**src/rtl/uart_frame_parser.sv**
```systemverilog
// Frame parser: SYNC, LEN, payload, optional CHK (FRAME_CHKSUM_EN), then drains the buffered payload.
// States: IDLE wait sync | LEN length byte | PAYLOAD store bytes | CHK checksum byte | DRAIN hand out bytes
module uart_frame_parser #(
    parameter int                D_BITS      = 8,
    parameter int                MAX_LEN     = 16,
    parameter logic [D_BITS-1:0] SYNC_BYTE   = 8'hA5,
    parameter int                TIMEOUT_CYC = 100000
) (
    input  logic              i_clk,
    input  logic              i_rst,
    input  logic [D_BITS-1:0] i_data,
    input  logic              i_rx_done,
    output logic [D_BITS-1:0] o_data,
    output logic              o_valid,
    input  logic              i_ready,
    output logic              o_last,
    output logic              o_frame_ok,
    output logic              o_frame_err,
    output logic              o_overrun
);
    localparam int IW = $clog2(MAX_LEN + 1);
    localparam int AW = (MAX_LEN > 1) ? $clog2(MAX_LEN) : 1;
    localparam int TW = $clog2(TIMEOUT_CYC + 1);
    localparam logic [D_BITS-1:0] MAX_LEN_B = D_BITS'(MAX_LEN);
    localparam logic [TW-1:0]     TMR_LOAD  = TW'(TIMEOUT_CYC - 1);

    typedef enum logic [2:0] {
        ST_IDLE,
        ST_LEN,
        ST_PAYLOAD,
`ifdef FRAME_CHKSUM_EN
        ST_CHK,
`endif
        ST_DRAIN
    } state_t;

    state_t            state, state_nxt;
    logic              rx_q;
    logic [D_BITS-1:0] data_q;
    logic [TW-1:0]     tmr;
    logic [IW-1:0]     len, wr_idx, rd_idx, rd_nxt;
    logic [D_BITS-1:0] mem [2**AW];
    logic              timeout, hshake, ld_len, wr_en, start_drain;
    logic              ok_nxt, err_nxt, ovr_nxt;
`ifdef FRAME_CHKSUM_EN
    logic [7:0]        sum, chk_total;

    assign chk_total = sum + data_q[7:0];
`endif

    assign rd_nxt = rd_idx + IW'(1);

    always_ff @(posedge i_clk or posedge i_rst) begin
        if (i_rst) state <= ST_IDLE;
        else       state <= state_nxt;
    end

    // Bytes are handled one cycle after their strobe (rx_q); the timer runs off the raw strobe
    // so a byte arriving on the terminal count always wins over the timeout.
    always_comb begin
        state_nxt   = state;
        ok_nxt      = 1'b0;
        err_nxt     = 1'b0;
        ovr_nxt     = 1'b0;
        ld_len      = 1'b0;
        wr_en       = 1'b0;
        start_drain = 1'b0;
        hshake      = 1'b0;
        timeout     = (tmr == '0) && !i_rx_done && !rx_q;
        case (state)
            ST_IDLE: begin
                if (rx_q && data_q == SYNC_BYTE) state_nxt = ST_LEN;
            end
            ST_LEN: begin
                if (rx_q) begin
                    if (data_q == '0 || data_q > MAX_LEN_B) begin
                        err_nxt   = 1'b1;
                        state_nxt = ST_IDLE;
                    end else begin
                        ld_len    = 1'b1;
                        state_nxt = ST_PAYLOAD;
                    end
                end else if (timeout) begin
                    err_nxt   = 1'b1;
                    state_nxt = ST_IDLE;
                end
            end
            ST_PAYLOAD: begin
                if (rx_q) begin
                    wr_en = 1'b1;
                    if (wr_idx == len - IW'(1)) begin
`ifdef FRAME_CHKSUM_EN
                        state_nxt = ST_CHK;
`else
                        state_nxt   = ST_DRAIN;
                        ok_nxt      = 1'b1;
                        start_drain = 1'b1;
`endif
                    end
                end else if (timeout) begin
                    err_nxt   = 1'b1;
                    state_nxt = ST_IDLE;
                end
            end
`ifdef FRAME_CHKSUM_EN
            ST_CHK: begin
                if (rx_q) begin
                    if (chk_total == 8'h00) begin
                        ok_nxt      = 1'b1;
                        start_drain = 1'b1;
                        state_nxt   = ST_DRAIN;
                    end else begin
                        err_nxt   = 1'b1;
                        state_nxt = ST_IDLE;
                    end
                end else if (timeout) begin
                    err_nxt   = 1'b1;
                    state_nxt = ST_IDLE;
                end
            end
`endif
            ST_DRAIN: begin
                ovr_nxt = rx_q;
                if (o_valid && i_ready) begin
                    hshake = 1'b1;
                    if (o_last) state_nxt = ST_IDLE;
                end
            end
            default: state_nxt = ST_IDLE;
        endcase
    end

    always_ff @(posedge i_clk) begin
        if (wr_en) mem[wr_idx[AW-1:0]] <= data_q;
    end

    always_ff @(posedge i_clk or posedge i_rst) begin
        if (i_rst) begin
            rx_q        <= 1'b0;
            data_q      <= '0;
            tmr         <= '0;
            len         <= '0;
            wr_idx      <= '0;
            rd_idx      <= '0;
`ifdef FRAME_CHKSUM_EN
            sum         <= '0;
`endif
            o_data      <= '0;
            o_valid     <= 1'b0;
            o_last      <= 1'b0;
            o_frame_ok  <= 1'b0;
            o_frame_err <= 1'b0;
            o_overrun   <= 1'b0;
        end else begin
            rx_q        <= i_rx_done;
            o_frame_ok  <= ok_nxt;
            o_frame_err <= err_nxt;
            o_overrun   <= ovr_nxt;
            if (i_rx_done) begin
                data_q <= i_data;
                tmr    <= TMR_LOAD;
            end else if (tmr != '0) begin
                tmr <= tmr - TW'(1);
            end
            if (ld_len) begin
                len    <= IW'(data_q);
                wr_idx <= '0;
`ifdef FRAME_CHKSUM_EN
                sum    <= data_q[7:0];
`endif
            end
            if (wr_en) begin
                wr_idx <= wr_idx + IW'(1);
`ifdef FRAME_CHKSUM_EN
                sum    <= chk_total;
`endif
            end
            // A one-byte frame ends on the same edge its byte is written, so bypass the RAM.
            if (start_drain) begin
                rd_idx  <= '0;
                o_valid <= 1'b1;
                o_last  <= (len == IW'(1));
                o_data  <= (wr_idx == '0) ? data_q : mem[0];
            end else if (hshake) begin
                if (o_last) begin
                    o_valid <= 1'b0;
                    o_last  <= 1'b0;
                end else begin
                    rd_idx <= rd_nxt;
                    o_data <= mem[rd_nxt[AW-1:0]];
                    o_last <= (rd_nxt == len - IW'(1));
                end
            end
        end
    end
endmodule
```
**config.mk**
```make
export PLATFORM = asap7
export DESIGN_NAME = uart_frame_parser
export DESIGN_NICKNAME = d
export VERILOG_FILES = /design/src/rtl/uart_frame_parser.sv
export SDC_FILE = /design/constraint.sdc
export NUM_CORES = 1
export LEC_CHECK = 0
export ABC_AREA = 0
export ABC_CLOCK_PERIOD_IN_PS = 595
export BUFFER_PORTS_ARGS = -buffer_cell BUFx2_ASAP7_75t_R
export CAP_MARGIN = 10
export CORE_AREA = 1 1 16.4 16.6
export CORNER = BC
export CTS_BUF_LIST = BUFx8_ASAP7_75t_R BUFx16f_ASAP7_75t_R
export CTS_CLUSTER_SIZE = 14
export DETAILED_ROUTE_END_ITERATION = 8
export DIE_AREA = 0 0 17.4 17.6
export PLACE_DENSITY = 0.85
export SLEW_MARGIN = 20
export SYNTH_ARGS = -nofsm -noshare
export SYNTH_HDL_FRONTEND = slang
export SYNTH_SLANG_ARGS = --single-unit
```
**constraint.sdc**
```tcl
# times in ps, capacitances in fF
create_clock -name i_clk -period 595 [get_ports i_clk]
set_input_delay 59.5 -clock i_clk [delete_from_list [all_inputs] [get_ports i_clk]]
set_output_delay 59.5 -clock i_clk [all_outputs]
set_load 0.5 [all_outputs]
```
==> run_results.csv, run 1 <==
group,metric,value,unit
outcome,outcome,"finished clean",
die,initial_utilization,59.0,%
die,rows,57,
routing,vias,9281,
sta,setup_viol,0,
sta,period_share,54.4,%
clock_tree,cts_setup_buffers,0,
setup_path,crit_path_cell_trace,"BUFx3 -> INVx1 -> NAND2x1 -> OA222x2 -> AO221x1 -> AOI221x1",
die,die_w,17.4,µm
die,io_pins,25,
synth,ys_types,43,
clock_tree,cts_buffers,17,
clock_tree,cts.path.max_buffers,2,
clock_tree,clkSinkCount,184,
synth,synthFlopType,"DFFHQNx1",
setup_path,worstSetupPathType,"reg2reg",
die,die_area,306,µm²
synth,yosys.area_share.simple,21.9,%
routing,ant_nets,0,
setup_path,cp_slowest_cell,"DFFASRHQNx1",
synth,synth-compound-area-share,27.2,%
clock_tree,clkTransAtPathRegs,15,ps
synth,yosys.area.top_type_share,26.8,%
place,port_buffers,24,
hold_path,hold_class,"in2reg",
synth,yosysSeqAreaShare,42.0,%
routing,wl_per_cell,2.50,µm
synth,yosys_register_bits,184,
setup_path,start_kind,"flop",
clock_tree,h-tree-depth,4,
synth,syn_area,139,µm²
clock_tree,cts.hold.buffers_added,0,
synth,synth_cells,987,
pwr,p_per_area,6570,nW/µm²
sta,rsz0062_at_grt,"no",
synth,synth_top_cells_by_area,"DFFHQNx1 (27%), DFFASRHQNx1 (15%), OA21x2 (9.4%)",
final_layout,area_growth,6.81,%
routing,dr.pass1.iters,4,
place,place.detailed.hpwl,1960,µm
synth,synth_comb_area_leader,"compound AO/OA/AOI/OAI gates",
setup_path,cp_slowest_stage_delay,100,ps
routing,route.detailed.drc,0,
sta,setup_tns,0,ps
clock_tree,insertion_delay,62,ps
final_layout,multi_input_area,72.7,µm²
clock_tree,ctsResizeCount,0,
final_layout,layoutNonFillerInstCount,1143,
sta,maxSlewViolCount,0,
sta,worst_pin_slew,186,ps
synth,yosys.area_share.adder,0,%
sta,max_freq,3090,MHz
final_layout,fin_nets,1028,
sta,slew_headroom,41.9,%
synth,synth_top_area_cell,"DFFHQNx1",
synth,synthXorXnorAreaFrac,2.99,%
place,globalplace.congestion,0.614,
synth,synth_async_sr_flop_share,30.4,%
global_route,grt_max_degree,57,
final_layout,fillers,1099,
final_layout,antenna_cells,0,
clock_tree,cts_tree,"built",
final_layout,seqCellArea,58.6,µm²
final_layout,drive_gt1_share,37.7,%
setup_path,worstPathArrival,368,ps
job,maxCapViolCount,0,
routing,drt-initial-drc-count,320,
die,core,236,µm²
sta,fin_crit,324,ps
global_route,grt_pass1_wl,4390,µm
routing,wirelength,2860,µm
synth,synth_warnings,1,
setup_path,critPathRequiredTime,639,ps
setup_path,critPathCaptureType,"flop",
sta,clock_skew,7.20,ps
synth,synth_area_per_cell,0.141,µm²
global_route,gr-total-overflow,0,
die,chipHeight,17.6,µm
setup_path,cp_max_fo,27,
pwr,p_leak,94.3,nW
place,placedCellCount,1111,
sta,hold_viol_final,0,
clock_tree,cts-root-buf,"BUFx8",
pwr,vdd.ir_drop.worst,0.00372,V
setup_path,rrSetupSlack,271,ps
global_route,track_usage,11.4,%
routing,vias_per_cell,8.12,
global_route,grt_pass1_vias,7973,
critical path, delay by kind of cell (launching register included):
family          cells  cell delay, ps
simple gates        1              27
buf+inv             2             107
flops               1             100
compound gates      3              67
layout make-up:
class	count	share of cell area, %
clock buffer	17	3.57
clock inverter	15	1.50
inverter	50	1.51
multi-input combinational	679	48.8
sequential	184	39.3
tap	114	2.23
tie	56	1.65
timing repair buffer	28	1.41
layer usage:
| layer | wire length [µm] | part of all wire, % | track usage [%] | vias to the layer above |
|---|---|---|---|---|
| M7 | 0 | 0 | 0 | - |
| M6 | 2 | 0.070 | 0 | 0 |
| M5 | 41 | 1.4 | 1.95 | 2 |
| M4 | 316 | 11 | 2.75 | 51 |
| M3 | 1440 | 50 | 23.3 | 679 |
| M2 | 1070 | 37 | 27.7 | 5144 |
| M1 | - | - | - | 3405 |
worst paths after layout:
path,depth (start not counted),startpoint,end
min,1,i_rx_done,rx_q
max reg2reg,6,rd_idx[1],o_data[4]
max,6,rd_idx[1],o_data[4]
min in group asynchronous,3,i_rst,wr_idx[1]
max in group asynchronous,3,i_rst,tmr[13]
min reg2reg,1,mem[10][2],mem[10][2]
synth_stat cells, drive strengths merged, types with 9 or more instances:
cell / number
OA21: 128
OA211: 9
AOI21: 57
AO21: 45
DFFHQN: 128
AND2: 96
OR3: 24
BUF: 73
AND3: 12
DFFASRHQN: 56
NAND2: 113
OR2: 25
OR4: 9
NOR2: 26
INV: 50
AND4: 11
OA22: 15
XNOR2: 13
XOR2: 13
AO32: 16
cells by family after synthesis:
logic type,after synthesis
xor gates and xnor gates,26
DFF,184
and+or+nand+nor,335
other,1
buffers and inverters,123
AOI/OAI and AO/OA,318
metrics by stage:
step	cell area, µm²	setup slack [ps]	total power [mW]	hold WS, ps	util (%)
after floorplan	142	380	0.492	34.2	-
after global routing	149	258	0.993	2.59	63.1
final	149	271	0.979	2.82	63.1
after global placement	141	285	0.499	35.5	59.9
after CTS	149	275	0.977	3.74	63.1
after detailed placement	141	279	0.500	35.8	59.9
layout by cell type, fill, tap and decap left out, drive strengths merged:
cell / netlist / final
AND2: 96 / 96
AND3: 12 / 12
AND4: 11 / 11
AND5: 5 / 5
AO21: 45 / 45
AO211: 7 / 7
AO22: 2 / 2
AO221: 3 / 3
AO31: 7 / 7
AO32: 16 / 16
AOI21: 57 / 57
AOI211: 3 / 3
AOI22: 1 / 1
AOI221: 7 / 7
BUF: 73 / 45
CKINVDC: 0 / 4
DFFASRHQN: 56 / 56
DFFHQN: 128 / 128
INV: 50 / 61
NAND2: 113 / 113
NAND3: 4 / 4
NOR2: 26 / 26
NOR3: 4 / 4
OA21: 128 / 128
OA211: 9 / 9
OA22: 15 / 15
OA221: 3 / 3
OA222: 4 / 4
OA31: 3 / 3
OAI21: 5 / 5
OAI22: 3 / 3
OR2: 25 / 25
OR3: 24 / 24
OR4: 9 / 9
OR5: 6 / 6
TIEHI: 1 / 56
XNOR2: 13 / 13
XOR2: 13 / 13
flip-flops by register name, indices dropped and copies added (netlist names), 2 cells and up:
signal / cells
mem: 128
tmr: 17
data_q: 8
o_data: 8
len: 5
rd_idx: 5
wr_idx: 5
state: 2
report_power, final:
part	switching, mW	total, mW	internal (mW)
Combinational	0.0294	0.0508	0.0213
Clock	0.218	0.491	0.273
Sequential	0.0111	0.437	0.426
Power figures use the tool's default switching activity.
==> run 2, diff against run 1 <==
- ABC_AREA: 0 -> 1
- ABC_CLOCK_PERIOD_IN_PS: 595 -> 272
- CORE_AREA: 1 1 16.4 16.6 -> 1 1 17 17.2
- DIE_AREA: 0 0 17.4 17.6 -> 0 0 18 18.2
- clock period: 595 -> 272 ps (I/O delays scaled with it)
==> run 2 against run 1 <==
Against the previous run: area after synthesis up 3.0%; flip-flop and latch count did not move; count of clock-buffer cells in the layout is 2 higher; global-route usage down 0.61 points; combinational power increased by 89%; sequential share of layout area shrank 2.5 points; critical path depth grew 4; non-clock buffer count increased by 52; clock skew fell by 1.1 ps; clock power increased by 130%; total power up 120%; fmax is 24% higher; the run now ends with negative hold slack unresolved.
==> run_results.csv, run 2 <==
group,metric,value,unit
outcome,outcome,"finished, violations left",
outcome,violations,"negative hold slack",
clock_tree,clkSinkCount,184,
setup_path,critPathCaptureType,"flop",
sta,clock_skew,6.09,ps
sta,fin_crit,262,ps
clock_tree,cts_buffers,17,
pwr,internal_power,1.60,mW
synth,ys_types,37,
sta,setup_tns,0,ps
pwr,pwr-share-clk,53.1,%
final_layout,final_common_cell,"NOR2x1",
pwr,p_total,2.17,mW
sta,rsz0062_at_grt,"no",
final_layout,drive_gt1_share,19.4,%
routing,topRoutingLayerUsed,"M5",
die,chipHeight,18.2,µm
setup_path,critPathRequiredTime,317,ps
synth,synth_cells,1116,
synth,synth_async_sr_flop_share,30.4,%
synth,synth_commonest_cells,"NOR2x1 (174), NAND2x1 (164), DFFHQNx1 (128)",
pwr,vdd.ir_drop.worst,0.00999,V
place,port_buffers,24,
clock_tree,cts-root-buf,"BUFx8",
final_layout,layoutNonFillerInstCount,1340,
routing,wl_m2,1000,µm
die,initial_utilization,56.6,%
pwr,swShare,26.4,%
place,placedCellCount,1288,
setup_path,rrSetupSlack,10,ps
synth,synth_top_area_cell,"DFFHQNx1",
job,maxCapViolCount,0,
clock_tree,clkTransAtPathRegs,15,ps
sta,worst_pin_slew,148,ps
final_layout,final_cell_mix,"NOR2x1 (174), NAND2x1 (164), DFFHQNx1 (128)",
sta,max_freq,3820,MHz
clock_tree,cts_tree,"built",
pwr,switchingPower,572,µW
die,io_pins,25,
clock_tree,ctsResizeCount,0,
global_route,grt_max_degree,57,
synth,synth_top_cells_by_area,"DFFHQNx1 (26%), DFFASRHQNx1 (15%), NOR2x1 (11%)",
global_route,gr-total-overflow,0,
final_layout,seqCellArea,58.6,µm²
synth,syn_area,144,µm²
synth,synthFlopType,"DFFHQNx1",
pwr,p_seq_share,42.5,%
sta,slew_headroom,53.8,%
synth,yosys_register_bits,184,
global_route,track_usage,10.8,%
routing,wl_m3,1500,µm
final_layout,antenna_cells,0,
final_layout,fillers,1134,
clock_tree,insertion_delay,62,ps
routing,vias_per_cell,7.23,
clock_tree,cts.path.max_buffers,2,
synth,yosysSeqAreaShare,40.8,%
clock_tree,h-tree-depth,4,
die,rows,59,
pwr,p_leak,101,nW
routing,drt-initial-drc-count,184,
setup_path,worstPathArrival,307,ps
final_layout,area_growth,10.8,%
synth,synth_area_per_cell,0.129,µm²
pwr,combPwrFrac,4.4,%
final_layout,fin_nets,1221,
synth,yosysMostFrequentCell,"NOR2x1",
sta,period_share,96.2,%
routing,vias,9692,
routing,wl_per_cell,2.15,µm
routing,ant_nets,0,
routing,wirelength,2880,µm
sta,setup_viol,0,
global_route,grt_pass1_vias,8714,
sta,hold_viol_final,8,
routing,wl_m4,318,µm
final_layout,largest_reg_flops,128,
sta,hold_ws,-3.69,ps
sta,maxSlewViolCount,0,
place,globalplace.congestion,0.629,
setup_path,cp_max_fo,20,
place,place.detailed.hpwl,2050,µm
setup_path,worstSetupPathType,"reg2reg",
die,die_w,18,µm
hold_path,hold_class,"in2async",
final_layout,multi_input_area,74.2,µm²
global_route,grt_pass1_wl,4510,µm
setup_path,start_kind,"flop",
routing,dr.pass1.iters,4,
synth,yosys.area.top_type_share,26.0,%
die,core,254,µm²
routing,route.detailed.drc,0,
synth,synth_warnings,1,
pwr,p_per_area,13600,nW/µm²
die,die_area,328,µm²
run 2: cell count changes in the layout (fill, tap and decap cells not counted), moves of 44 or more:
cell / change
AO21x1: +57
OAI21x1: +44
OA21x2: -61
NOR2x1: +148
INVx1: +74
NAND2x1: +51
AND2x2: -78
run 2: timing repair:
action | CTS | global route
setup buffers | 0 | 3
hold buffers | 17 | 0
endpoints found under the setup margin | 0 | 4
endpoints found under the hold margin | 9 | 0
run 2: critical path, cell delays in order (launching register included):
cell and delay [ps]:
DFFASRHQNx1 71, NOR2x1 31, BUFx3 36, AND2x2 28, NOR2x1 9, OAI21x1 9
NOR2x1 11, NOR2x1 11, AOI21x1 12, OAI21x1 11, NAND2x2 9
run 2: cell families (layout without fill, tap and decap cells):
| family | after synthesis | in the layout | synth area share (%) |
|---|---|---|---|
| flops | 184 | 184 | 40.8 |
| xor+xnor | 17 | 17 | 1.93 |
| buf+inv | 191 | 242 | 7.50 |
| compound gates | 307 | 307 | 23.0 |
| simple gates | 416 | 416 | 26.8 |
| other cells | 1 | 56 | 0.0305 |
run 2: metrics by stage:
| step | hold WS [ps] | util (%) | worst slack [ps] | area (µm²) |
|---|---|---|---|---|
| finish | -3.69 | 62.7 | 10.2 | 159 |
| detailed placement | 38.3 | 58.9 | 16.7 | 149 |
| CTS | 2.05 | 62.6 | 11.8 | 159 |
| global route | 1.10 | 62.7 | 5.15 | 159 |
| global placement | 39.0 | 58.9 | 20.1 | 149 |
| floorplan | 17.2 | - | 36.1 | 146 |
run 2: layout make-up:
class,count,area share (%)
clock buffers,19,3.65
clock inverters,13,1.42
inverters,130,3.62
multi-input cells,740,46.7
flip-flops and latches,184,36.8
well taps,118,2.16
tie cells,56,1.54
repair buffers,80,4.13
run 2: per-layer routing:
metal  global-route usage, %  up-vias
M1                         -     3696
M2                      25.1     5298
M3                      23.3      643
M4                      2.19       55
M5                      1.91        0
M6                         0        0
M7                         0        -
run 2: power by group through the flow:
| stage | combinational (mW) | clock [mW] | sequential, mW |
|---|---|---|---|
| after floorplan | 0.0679 | 0 | 0.950 |
| after global placement | 0.0891 | 0 | 0.951 |
| after detailed placement | 0.0893 | 0 | 0.951 |
| after CTS | 0.0949 | 1.15 | 0.923 |
| after global routing | 0.100 | 1.18 | 0.921 |
| final | 0.0960 | 1.15 | 0.922 |
run 2: worst paths after layout:
path                           start        end  cells past startpoint
min in group i_clk         i_data[5]  data_q[5]                      4
hold reg to reg            o_data[2]  o_data[2]                      1
max in group asynchronous      i_rst  o_data[1]                      3
setup reg to reg           rd_idx[0]  o_data[7]                     10
hold / removal                 i_rst     tmr[4]                      3
setup / recovery           rd_idx[0]  o_data[7]                     10
